`config.mk`:
```
export PLATFORM = asap7
export DESIGN_NAME = text_writer
export DESIGN_NICKNAME = d
export VERILOG_FILES = /design/src/rtl/text_writer.sv
export SDC_FILE = /design/constraint.sdc
export NUM_CORES = 1
export LEC_CHECK = 0
export BUFFER_PORTS_ARGS = -buffer_cell BUFx4_ASAP7_75t_R
export CORE_MARGIN = 0.75
export CORE_UTILIZATION = 30
export CORNER = TC
export DETAILED_ROUTE_END_ITERATION = 10
export GPL_ROUTABILITY_DRIVEN = 0
export GPL_TIMING_DRIVEN = 0
export SKIP_LAST_GASP = 1
export SLEW_MARGIN = 10
export SYNTH_ARGS = -nofsm -noshare
export SYNTH_HDL_FRONTEND = slang
export SYNTH_SLANG_ARGS = --single-unit
```
`constraint.sdc`:
```
# times in ps, capacitances in fF
create_clock -name clk -period 1520 [get_ports clk]
set_clock_uncertainty 5 [all_clocks]
set_input_delay 152 -clock clk [delete_from_list [all_inputs] [get_ports clk]]
set_output_delay 152 -clock clk [all_outputs]
set_load 1 [all_outputs]
```
`src/rtl/text_writer.sv`:
```
// text_writer: streams one ASCII code per clock into the text tile RAM for
// "draw string N at (col,row)" commands. Strings come from a fixed message
// ROM or from the live 4-digit BCD score. A string that runs past the last
// column is cut off at the end of that row; it never continues on the next row.
//
// Handshake: a command is taken on a clock edge where cmd_valid && cmd_ready.
// cmd_ready is high only in IDLE. The command fields and score_bcd are
// captured on that edge and are not looked at again until the command
// finishes. cmd_valid is ignored while busy, and commands are never queued.
module text_writer #(
  parameter int COLS   = 28,
  parameter int ROWS   = 36,
  parameter int ADDR_W = 10
) (
  input  logic              clk,
  input  logic              rst,
  input  logic              cmd_valid,
  output logic              cmd_ready,
  input  logic [2:0]        cmd_str_id,
  input  logic [4:0]        cmd_col,
  input  logic [5:0]        cmd_row,
  input  logic              cmd_erase,
  input  logic [15:0]       score_bcd,
  output logic              wr_en,
  output logic [ADDR_W-1:0] wr_addr,
  output logic [7:0]        wr_data,
  output logic              busy,
  output logic              done,
  output logic [1:0]        state_dbg
);

  typedef enum logic [1:0] {S_IDLE, S_WRITE, S_DONE} state_t;

  // Message ROM, each string right-aligned in a 23-character field.
  localparam logic [183:0] MSG0 = {104'd0, "LOADING..."};
  localparam logic [183:0] MSG1 = {136'd0, "READY!"};
  localparam logic [183:0] MSG2 = "PRESS ANY KEY TO START!";
  localparam logic [183:0] MSG3 = {104'd0, "HIGH SCORE"};
  localparam logic [183:0] MSG4 = {96'd0,  "YOU LOST :("};

  localparam logic [5:0]        ROWS_W   = 6'(ROWS);
  localparam logic [5:0]        COLS_W   = 6'(COLS);
  localparam logic [4:0]        COL_LAST = 5'(COLS - 1);
  localparam logic [ADDR_W-1:0] COLS_A   = ADDR_W'(COLS);

  // Character i of a right-aligned string of length len. The first character
  // of the string is in the highest byte.
  function automatic logic [7:0] pick(input logic [183:0] s, input logic [4:0] len,
                                      input logic [4:0] i);
    logic [7:0] pos;
    pick = 8'h00;
    if (i < len) begin
      pos  = {len - 5'd1 - i, 3'b000};
      pick = s[pos +: 8];
    end
  endfunction

  // Number of characters in each string ID.
  function automatic logic [5:0] len_of(input logic [2:0] id);
    case (id)
      3'd0:    len_of = 6'd10;
      3'd1:    len_of = 6'd6;
      3'd2:    len_of = 6'd23;
      3'd3:    len_of = 6'd10;
      3'd4:    len_of = 6'd11;
      3'd5:    len_of = 6'd4;
      3'd6:    len_of = COLS_W;
      default: len_of = 6'd0;
    endcase
  endfunction

  // ASCII code written at position idx of a string. Erase writes spaces.
  function automatic logic [7:0] char_of(input logic [2:0] id, input logic erase,
                                         input logic [15:0] score, input logic [4:0] idx);
    logic [3:0] nib;
    char_of = 8'h00;
    if (erase) begin
      char_of = 8'h20;
    end else begin
      case (id)
        3'd0: char_of = pick(MSG0, 5'd10, idx);
        3'd1: char_of = pick(MSG1, 5'd6,  idx);
        3'd2: char_of = pick(MSG2, 5'd23, idx);
        3'd3: char_of = pick(MSG3, 5'd10, idx);
        3'd4: char_of = pick(MSG4, 5'd11, idx);
        3'd5: begin
          case (idx[1:0])
            2'd0:    nib = score[15:12];
            2'd1:    nib = score[11:8];
            2'd2:    nib = score[7:4];
            default: nib = score[3:0];
          endcase
          char_of = 8'd48 + {4'h0, nib};
        end
        3'd6:    char_of = 8'h20;
        default: char_of = 8'h00;
      endcase
    end
  endfunction

  state_t              state, state_n;
  logic [4:0]          idx, idx_n;
  logic [4:0]          cur_col, cur_col_n;
  logic [2:0]          id_q, id_n;
  logic                erase_q, erase_n;
  logic [15:0]         score_q, score_n;
  logic [ADDR_W-1:0]   base_q, base_n;
  logic                wr_en_n, done_n;
  logic [ADDR_W-1:0]   wr_addr_n;
  logic [7:0]          wr_data_n;
  logic [ADDR_W-1:0]   cmd_base;
  logic                cmd_empty;
  logic                last_char;
  logic [4:0]          idx_inc;

  assign cmd_base  = ADDR_W'(cmd_row) * COLS_A + ADDR_W'(cmd_col);
  assign cmd_empty = (len_of(cmd_str_id) == 6'd0) || (cmd_row >= ROWS_W) ||
                     ({1'b0, cmd_col} >= COLS_W);
  assign last_char = (({1'b0, idx} + 6'd1) == len_of(id_q)) || (cur_col == COL_LAST);
  assign idx_inc   = idx + 5'd1;

  assign cmd_ready = (state == S_IDLE);
  assign busy      = (state != S_IDLE);
  assign state_dbg = state;

  // State, command context and registered RAM-side outputs.
  always_ff @(posedge clk or posedge rst) begin
    if (rst) begin
      state   <= S_IDLE;
      idx     <= '0;
      cur_col <= '0;
      id_q    <= '0;
      erase_q <= 1'b0;
      score_q <= '0;
      base_q  <= '0;
      wr_en   <= 1'b0;
      wr_addr <= '0;
      wr_data <= '0;
      done    <= 1'b0;
    end else begin
      state   <= state_n;
      idx     <= idx_n;
      cur_col <= cur_col_n;
      id_q    <= id_n;
      erase_q <= erase_n;
      score_q <= score_n;
      base_q  <= base_n;
      wr_en   <= wr_en_n;
      wr_addr <= wr_addr_n;
      wr_data <= wr_data_n;
      done    <= done_n;
    end
  end

  // Next state, plus the outputs for the next cycle, so the first write
  // appears in the cycle right after the handshake.
  always_comb begin
    state_n   = state;
    idx_n     = idx;
    cur_col_n = cur_col;
    id_n      = id_q;
    erase_n   = erase_q;
    score_n   = score_q;
    base_n    = base_q;
    wr_en_n   = 1'b0;
    done_n    = 1'b0;
    wr_addr_n = wr_addr;
    wr_data_n = wr_data;
    case (state)
      S_IDLE: begin
        if (cmd_valid) begin
          id_n      = cmd_str_id;
          erase_n   = cmd_erase;
          score_n   = score_bcd;
          base_n    = cmd_base;
          idx_n     = 5'd0;
          cur_col_n = cmd_col;
          if (cmd_empty) begin
            state_n = S_DONE;
            done_n  = 1'b1;
          end else begin
            state_n   = S_WRITE;
            wr_en_n   = 1'b1;
            wr_addr_n = cmd_base;
            wr_data_n = char_of(cmd_str_id, cmd_erase, score_bcd, 5'd0);
          end
        end
      end
      S_WRITE: begin
        if (last_char) begin
          state_n = S_DONE;
          done_n  = 1'b1;
        end else begin
          idx_n     = idx_inc;
          cur_col_n = cur_col + 5'd1;
          wr_en_n   = 1'b1;
          wr_addr_n = base_q + ADDR_W'(idx_inc);
          wr_data_n = char_of(id_q, erase_q, score_q, idx_inc);
        end
      end
      S_DONE: begin
        state_n = S_IDLE;
      end
      default: begin
        state_n = S_IDLE;
      end
    endcase
  end

endmodule

```
==> out/results.tsv, run 1 <==
metric	value	unit
ios	58	
cts-htree-levels	3	
post_drt_wl_per_cell	2.21	um
clk-insertion-delay-late	63	ps
fp.coreArea	246	um2
vias_per_cell	7.19	
status	completed	
tritoncts	done	
r2r_cells	15	
drive_gt1_frac	0.399	
holdPathStages	2	
post-route-drc-count	0	
fin_tns_setup	0	ps
cp.required	1560	ps
die_h	17.3	um
critPathMaxStageDelay	71	ps
n_antenna_cell	0	
finalMaxSlewViolations	0	
dpl.cell_count	816	
hold_viol	0	
grt_max_degree	28	
synthDistinctLibCells	43	
grt_pass1_vias	5306	
cp.arrival	607	ps
grt-ovfl-total	0	
fin_crit	567	ps
drt-initial-drc-count	103	
detailed_place_hpwl	1440	um
syn_area	74.5	um2
p_leak	66.3	nW
cp-start-kind	input port	
crit_chain	BUFx4 -> INVx1 -> FAx1 -> INVx1 -> FAx1 -> INVx1 -> FAx1 -> NAND2x1 -> OR5x1 -> OA21x2 -> OR2x2 -> XNOR2x2 -> AND2x2 -> OA31x2	
cts_buffer_depth	2	
fill_cells	1273	
die_w	17.3	um
syn_avg_cell_area	0.127	um2
async_reset_ff_frac	1.00	
cts_made_buffers	9	
p_per_area	5080	nW/um2
cts_sinks	61	
synthFlopType	DFFASRHQNx1	
fin_nets	753	
clkSlewWorstSetupHoldPaths	21	ps
slew_headroom	0.680	
yosys_warnings	1	
worst_pin_slew	102	ps
rsz0062_at_grt	false	
drt-total-wl	1840	um
clk_root_buffer_cell	BUFx4	
cts_setup_buffers	0	
peakVddDrop	1050	uV
worstSetupEndpointType	flip-flop	
final-setup-viol-count	0	
ff_latch_area	23.1	um2
synth_seq_cells	61	
ys_seq_area_frac	0.310	
drv_cap	0	
grtUsageTotal	0.0759	
layout_common_cells	OA21x2 (63), INVx1 (62), DFFASRHQNx1 (61), TIEHIx1 (61), BUFx4 (60)	
cts_resized	0	
worstHoldPathType	reg2reg	
crit_type	in2reg	
synthToLayoutAreaGrowth	18.1	%
crit_slowest_cell	FAx1	
grt_pass1_wl	2890	um
drt_pass1_iterations	4	
rows	58	
max_freq	1760	MHz
post-route-period-util	0.373	
initial_core_util	0.303	
instances_no_fill	832	
antenna_left	0	
multi_input_area	44.7	um2
path_max_fanout	6	
die_area	298	um2
syn-instance-count	587	
hold_buffers	0	
vias	5981	
final_common_cell	OA21x2	
portBuffers	51	
[worst max-delay path: cells and delay by family]
family,cells,cell delay [ps]
xor+xnor,1,31
fa+ha+maj,3,158
compound gates,2,46
simple gates,4,114
buf+inv,4,103
[registers in the layout (all words and copies together) (netlist names)]
name       count
state_dbg      2
score_q       16
base_q        10
wr_addr       10
idx            5
cur_col        5
id_q           3
wr_data        7
done           1
wr_en          1
erase_q        1
[cell type report]
| type | instances | share of cell area |
|---|---|---|
| tap | 116 | 0.0384 |
| timing repair buffer | 53 | 0.0664 |
| multi-input combinational | 416 | 0.508 |
| clock buffer | 13 | 0.0161 |
| tie | 62 | 0.0308 |
| sequential | 61 | 0.263 |
| buffer | 43 | 0.0418 |
| inverter | 65 | 0.0328 |
| clock inverter | 3 | 0.00265 |
[per-stage QoR]
step / area [um2] / total power, W / hold WS, ps / setup WS (ps) / utilization
final: 88.0 / 0.000447 / 65.8 / 953 / 0.358
after global routing: 88.0 / 0.000465 / 68.0 / 938 / 0.358
after CTS: 88.0 / 0.000447 / 66.1 / 953 / 0.358
after detailed placement: 86.3 / 0.000413 / 66.6 / 888 / 0.351
after global placement: 85.7 / 0.000411 / 64.9 / 891 / 0.348
after floorplan: 77.1 / 0.000364 / 58.3 / 947 / -
[layer usage]
| layer | global-route usage | wire (um) | vias to the layer above |
|---|---|---|---|
| M3 | 0.141 | 833 | 390 |
| M7 | 0 | 0 | - |
| M6 | 0 | 0 | 0 |
| M2 | 0.200 | 808 | 3348 |
| M1 | - | - | 2204 |
| M5 | 0.0129 | 25 | 0 |
| M4 | 0.0170 | 173 | 39 |
[final timing paths]
check	endpoint	start	slack, ps
worst max-delay path	wr_addr[9]	cmd_row[3]	953
worst min-delay path	wr_addr[3]	wr_addr[3]	66
worst max register to register	wr_addr[7]	idx[0]	959
worst min register to register	wr_addr[3]	wr_addr[3]	66
max in group asynchronous	score_q[3]	rst	1348
min in group asynchronous	wr_addr[9]	rst	97
[cells by family after synthesis]
family	after synthesis	share of synthesized area
xor gates and xnor gates	25	0.0538
buffers and inverters	108	0.0879
AOI/OAI and AO/OA	198	0.296
and+or+nand+nor	182	0.223
DFF	61	0.310
adders and majority gates	11	0.0272
other	2	0.00117
[synthesized netlist by cell type, types with 2 or more instances]
master	n	area share
OA31x2	4	0.012
BUFx6f	4	0.0078
AO211x2	2	0.0063
AO21x1	55	0.065
OR4x1	7	0.0096
AND2x4	3	0.0059
XOR2x2	5	0.011
AO32x1	12	0.019
AOI21x1	10	0.016
MAJx2	3	0.0053
BUFx2	36	0.035
XNOR2x2	20	0.043
OA211x2	18	0.028
AND2x2	23	0.027
FAx1	8	0.022
INVx1	63	0.037
AND4x1	10	0.014
OR2x2	20	0.023
AND3x1	28	0.033
AO21x2	3	0.0041
INVx2	2	0.0016
AO31x2	2	0.0063
DFFASRHQNx1	61	0.31
NAND2x1	47	0.055
OR5x1	2	0.0031
OA21x2	63	0.086
AO33x2	2	0.0039
NOR2x1	21	0.025
OR3x1	16	0.019
AO22x1	2	0.0035
AND5x1	3	0.0047
OAI21x1	10	0.016
AOI211x1	3	0.0070
OA22x2	2	0.0039
AO221x1	9	0.018
[power breakdown]
| part | internal, W | total, W | switching, W | leakage [nW] |
|---|---|---|---|---|
| sequential | 0.0000819 | 0.0000988 | 0.0000169 | 11.0 |
| clock | 0.0000171 | 0.0000350 | 0.0000180 | 1.94 |
| combinational | 0.000166 | 0.000313 | 0.000147 | 53.4 |
Power figures use the tool's default switching activity.
==> run 2: changes to the inputs <==
Settings changed: ABC_AREA set to 1.
Clock period 1520 ps to 540 ps, I/O delays scaled along.
==> run 2 against run 1 <==
Global-route usage shrank 0.57 points. Design area rose by 0.55%. Synthesized area hardly changed. Critical path type is now reg2reg. Largest power group unchanged.
==> out/results.tsv, run 2 <==
metric	value	unit	change
drt-initial-drc-count	105		+1.9%
peakVddDrop	2480	uV	+140%
reg2reg_from	idx[0]		
drt-total-wl	1700	um	-7.8%
cp.required	581	ps	-979 ps
grt_pass1_wl	2640	um	-8.7%
post-route-drc-count	0		unchanged
worst_pin_slew	103	ps	+0.492 ps
final-setup-viol-count	0		unchanged
rsz0062_at_grt	false		
async_reset_ff_frac	1.00		unchanged
cts_setup_buffers	0		unchanged
finalMaxSlewViolations	0		unchanged
crit_type	reg2reg		
holdPathStages	2		unchanged
detailed_place_hpwl	1370	um	-4.8%
r2r_cells	12		-3
crit_chain	INVx2 -> NAND2x2 -> NAND2x2 -> INVx1 -> FAx1 -> INVx1 -> FAx1 -> AOI21x1 -> OR2x2 -> XOR2x2 -> NAND2x1 -> AOI21x1		
largestRegisters	score_q: 16 flops, base_q: 10 flops, wr_addr: 10 flops		
grt_pass1_vias	5152		-2.9%
cp.arrival	506	ps	-101 ps
r2r_slack	74	ps	-884 ps
cts_sinks	61		unchanged
r2r_end	wr_addr[6]		
yosysTopAreaCell	DFFASRHQNx1		
fin_nets	778		+3.3%
drv_cap	0		unchanged
p_leak	64.3	nW	-3.0%
synth_area_leaders	DFFASRHQNx1 (31%), NOR2x1 (9.9%), AO21x1 (7.8%), NAND2x1 (5.5%), OAI21x1 (5.2%)		
fill_cells	1228		-3.5%
vias	5575		-6.8%
crit_slowest_cell	DFFASRHQNx1		
vias_per_cell	6.52		-9.3%
syn_avg_cell_area	0.123	um2	-3.3%
synthDistinctLibCells	40		-7.0%
post_drt_wl_per_cell	1.98	um	-10%
die_area	298	um2	about the same
fp.coreArea	246	um2	unchanged
top_register	score_q		
drt_pass1_iterations	3		-1
synth_seq_cells	61		unchanged
antenna_left	0		unchanged
cts_resized	0		unchanged
cp-start-kind	flip-flop		
ys_seq_area_frac	0.311		about the same
path_max_fanout	9		+3
syn_area	74.4	um2	about the same
synthFlopType	DFFASRHQNx1		
hold_viol	0		unchanged
drive_gt1_frac	0.286		-0.114
die_h	17.3	um	about the same
final_common_cell	NOR2x1		
cts_made_buffers	9		unchanged
p_per_area	12100	nW/um2	+140%
clkSlewWorstSetupHoldPaths	20	ps	about the same
grtUsageTotal	0.0702		-0.00567
hold_buffers	1		+1
rows	58		unchanged
synthToLayoutAreaGrowth	18.8	%	
grt_max_degree	28		unchanged
n_antenna_cell	0		unchanged
yosys_warnings	1		unchanged
ios	58		unchanged
initial_core_util	0.303		about the same
worstSetupEndpointType	flip-flop		
max_freq	2150	MHz	
layout_common_cells	NOR2x1 (84), INVx1 (81), AO21x1 (66)		
min_from	score_bcd[4]		
largest_reg_flops	16		unchanged
cts-htree-levels	3		unchanged
grt-ovfl-total	0		unchanged
synth_top_area_share	0.311		about the same
tritoncts	done		
synth_common_cells	NOR2x1 (84), INVx1 (82), AO21x1 (66), DFFASRHQNx1 (61), NAND2x1 (47)		
fin_tns_setup	0	ps	unchanged
cp-endpoint	wr_addr[6]		
portBuffers	55		+7.8%
syn-instance-count	607		+3.4%
status	completed		
critPathMaxStageDelay	77	ps	+6 ps
startpoint	idx[0]		
slew_headroom	0.679		-0.00154
post-route-period-util	0.862		
worstHoldPathType	in2reg		
totalPowerFinal	0.00107	W	+140%
clk_root_buffer_cell	BUFx4		
fin_crit	466	ps	
die_w	17.3	um	about the same
yosysMostFrequentCell	NOR2x1		
clk-insertion-delay-late	63	ps	about the same
cts_buffer_depth	2		unchanged
-- run 2: cell types whose count changed in the layout (fill, tap and decap cells not counted), moves of 15 or more --
cell and delta:
OA21x2 -43, INVx1 +19, OA211x2 -15, NOR2x1 +63
OAI21x1 +23, OR2x2 -16, BUFx2 -19
-- run 2: area by class of cell --
class                      count  area, um2  share of cell area
sequential                    61       23.1               0.261
tie                           62       2.71              0.0307
buffer                        24       2.22              0.0250
inverter                      91       4.14              0.0468
tap                          116       3.38              0.0382
clock buffer                  14       1.68              0.0190
timing repair buffer          58       6.33              0.0715
multi-input combinational    429       44.9               0.507
-- run 2: cells by family after synthesis --
| group | count (synthesis) | share of synthesized area |
|---|---|---|
| AND/OR/NAND/NOR | 220 | 0.274 |
| AO/OA/AOI/OAI | 176 | 0.254 |
| buffers and inverters | 115 | 0.0852 |
| XOR/XNOR | 24 | 0.0519 |
| adder cells (fa/ha/maj) | 9 | 0.0237 |
| flip-flops | 61 | 0.311 |
| other | 2 | 0.00118 |
-- run 2: layer usage --
layer	track usage	routed length, um
M7	0	0
M6	0	0
M5	0.0165	43
M4	0.0186	103
M3	0.146	863
M2	0.159	687
-- run 2: how the worst min path moves through the flow --
stage | to
floorplan | wr_data[4]
global placement | wr_data[4]
detailed placement | wr_data[4]
CTS | score_q[2]
global route | score_q[2]
finish | score_q[4]
-- run 2: where the power goes --
group | internal, W | switching [W] | total [W] | leakage (nW)
combinational | 0.000317 | 0.000374 | 0.000691 | 51.8
clock | 0.0000566 | 0.0000475 | 0.000104 | 2.13
sequential | 0.000222 | 0.0000536 | 0.000275 | 10.4
total | 0.000595 | 0.000475 | 0.00107 | 64.3
-- run 2: metrics by stage --
| step | instance area (um2) | utilization | setup WS, ps | std cells | hold WS (ps) |
|---|---|---|---|---|---|
| 2_1_floorplan | 77.1 | - | 117 | 667 | 51.4 |
| 3_3_place_gp | 86.1 | 0.350 | 62.0 | 838 | 53.6 |
| 3_5_place_dp | 86.7 | 0.352 | 59.9 | 840 | 54.5 |
| 4_1_cts | 88.5 | 0.360 | 75.7 | 855 | 10.5 |
| 5_1_grt | 88.5 | 0.360 | 59.2 | 855 | 7.20 |
| 6_report | 88.5 | 0.360 | 74.4 | 855 | 12.4 |
-- run 2: worst max-delay path, delay by kind of cell, from the launching register on --
| family | cells | cell delay (ps) |
|---|---|---|
| xor gates and xnor gates | 1 | 34 |
| buffers and inverters | 3 | 92 |
| and+or+nand+nor | 4 | 110 |
| adders and majority gates | 2 | 86 |
| AOI/OAI and AO/OA | 2 | 42 |
| DFF | 1 | 77 |
==> run 3: changes to the inputs <==
--- a/config.mk
+++ b/config.mk
@@ -14,4 +14,5 @@
 export GPL_ROUTABILITY_DRIVEN = 0
 export GPL_TIMING_DRIVEN = 0
+export PLACE_DENSITY = 0.52
 export SKIP_LAST_GASP = 1
 export SLEW_MARGIN = 10
==> constraint.sdc (replaced) <==
# times in ps, capacitances in fF
create_clock -name clk -period 540 [get_ports clk]
set_clock_uncertainty 5 [all_clocks]
set_input_delay 108 -clock clk [delete_from_list [all_inputs] [get_ports clk]]
set_output_delay 108 -clock clk [all_outputs]
set_load 1 [all_outputs]
==> run 3 against run 2 <==
Register-to-register slack got worse by 5 ps. Combinational power grew 0.7%. Critical endpoint unchanged. Global-route usage increased by 0.43 points. Largest cell class unchanged.
==> out/results.tsv, run 3 (synthesis results as in run 2) <==
metric	value	unit	change
post_drt_wl_per_cell	2.08	um	+4.8%
fin_tns_setup	0	ps	unchanged
antenna_left	0		unchanged
crit_slowest_cell	DFFASRHQNx1		
largest_reg_flops	16		unchanged
slew_headroom	0.696		+0.0166
initial_core_util	0.303		unchanged
largestRegisters	score_q: 16 flops, base_q: 10 flops, wr_addr: 10 flops		
p_per_area	12100	nW/um2	+0.35%
grt_pass1_vias	5414		+5.1%
cts_resized	0		unchanged
fin_crit	471	ps	+5.21 ps
p_sw_frac	0.455		+0.0112
fp.coreArea	246	um2	unchanged
r2r_slack	69	ps	-5 ps
worstSetupEndpointType	flip-flop		
synthToLayoutAreaGrowth	18.7	%	
die_w	17.3	um	unchanged
cp-start-kind	flip-flop		
pwr-share-comb	0.649		+0.003
vias	5601		+0.47%
drt_pass1_iterations	4		+1
die_h	17.3	um	unchanged
die_area	298	um2	unchanged
clk_root_buffer_cell	BUFx4		
power_switching	0.000488	W	+2.7%
path_max_fanout	9		unchanged
whs	54.0	ps	+41.6 ps
drv_cap	0		unchanged
clk-insertion-delay-late	65	ps	about the same
detailed_place_hpwl	1420	um	+3.9%
cp.arrival	514	ps	+7 ps
cts-htree-levels	3		unchanged
crit_chain	INVx2 -> NAND2x2 -> NAND2x2 -> INVx1 -> FAx1 -> INVx1 -> FAx1 -> AOI21x1 -> OR2x2 -> XOR2x2 -> NAND2x1 -> AOI21x1		
p_leak	64.0	nW	-0.45%
portBuffers	55		unchanged
hold_buffers	0		-1
tritoncts	done		
clock_power_share	0.094		-0.003
cp.required	583	ps	+2 ps
worstHoldPathType	reg2reg		
cts_made_buffers	9		unchanged
cts_sinks	61		unchanged
n_antenna_cell	0		unchanged
drt-total-wl	1780	um	+4.9%
final_common_cell	NOR2x1		
clkSlewWorstSetupHoldPaths	25	ps	+5 ps
top_register	score_q		
post-route-period-util	0.872		+0.00965
cts_buffer_depth	2		unchanged
drive_gt1_frac	0.286		+0.000966
final-setup-viol-count	0		unchanged
rows	58		unchanged
seqPwrFrac	0.256		about the same
worst_pin_slew	97.4	ps	-5.32 ps
ios	58		unchanged
fin_nets	777		-0.13%
grt_pass1_wl	2810	um	+6.5%
max_freq	2120	MHz	-1.1%
finalMaxSlewViolations	0		unchanged
grt_max_degree	26		-7.1%
grt-ovfl-total	0		unchanged
crit_type	reg2reg		
rsz0062_at_grt	false		
intPower	0.000584	W	-1.8%
vias_per_cell	6.54		+0.35%
drt-initial-drc-count	124		+18%
grtUsageTotal	0.0745		+0.00433
peakVddDrop	2520	uV	+1.9%
hold_viol	0		unchanged
cts_setup_buffers	0		unchanged
layout_common_cells	NOR2x1 (84), INVx1 (81), AO21x1 (66)		
status	completed		
post-route-drc-count	0		unchanged
critPathMaxStageDelay	77	ps	about the same
-- run 3: stage by stage --
step / power [W] / cells / utilization / setup slack (ps) / instance area [um2]
final: 0.00107 / 856 / 0.359 / 69.1 / 88.3
after floorplan: 0.000842 / 667 / - / 62.5 / 77.1
after global placement: 0.000970 / 838 / 0.350 / 12.5 / 86.1
after CTS: 0.00108 / 856 / 0.359 / 74.2 / 88.3
after global routing: 0.00112 / 856 / 0.359 / 54.1 / 88.3
after detailed placement: 0.000976 / 840 / 0.352 / 3.98 / 86.7
-- run 3: critical path, delay by kind of cell (launching register included) --
kind            cells  cell delay [ps]
compound gates      2               42
fa+ha+maj           2               86
flops               1               77
xor+xnor            1               34
buf+inv             3               95
simple gates        4              112
-- run 3: path summary, 6_finish.rpt --
path	startpoint	endpoint	cells past startpoint
max in group asynchronous	rst	score_q[13]	3
min in group asynchronous	rst	cur_col[2]	2
worst min register to register	wr_data[4]	wr_data[4]	1
worst max register to register	idx[0]	wr_addr[6]	12
worst max-delay path	idx[0]	wr_addr[6]	12
worst min-delay path	wr_data[4]	wr_data[4]	1
-- run 3: power by group through the flow --
stage	Clock, W	Combinational, W	Sequential, W
2_1_floorplan	0	0.000570	0.000271
5_1_grt	0.000109	0.000731	0.000280
3_5_place_dp	0	0.000696	0.000280
6_report	0.000101	0.000696	0.000275
4_1_cts	0.000103	0.000698	0.000276
3_3_place_gp	0	0.000691	0.000280
-- run 3: metal layers --
| layer | up-vias | global-route usage | wire [um] |
|---|---|---|---|
| M1 | 2141 | - | - |
| M2 | 3184 | 0.162 | 696 |
| M3 | 228 | 0.163 | 943 |
| M4 | 48 | 0.0177 | 96 |
| M5 | 0 | 0.0166 | 44 |
| M6 | 0 | 0 | 0 |
| M7 | - | 0 | 0 |
-- run 3: final cells by class --
class	count	area (um2)
Inverter	91	4.14
Clock inverter	5	0.408
Tap cell	116	3.38
Buffer	24	2.22
Sequential cell	61	23.1
Tie cell	62	2.71
Clock buffer	11	1.27
Multi-Input combinational cell	429	44.9
Timing Repair Buffer	57	6.20
Fill cell	1254	158
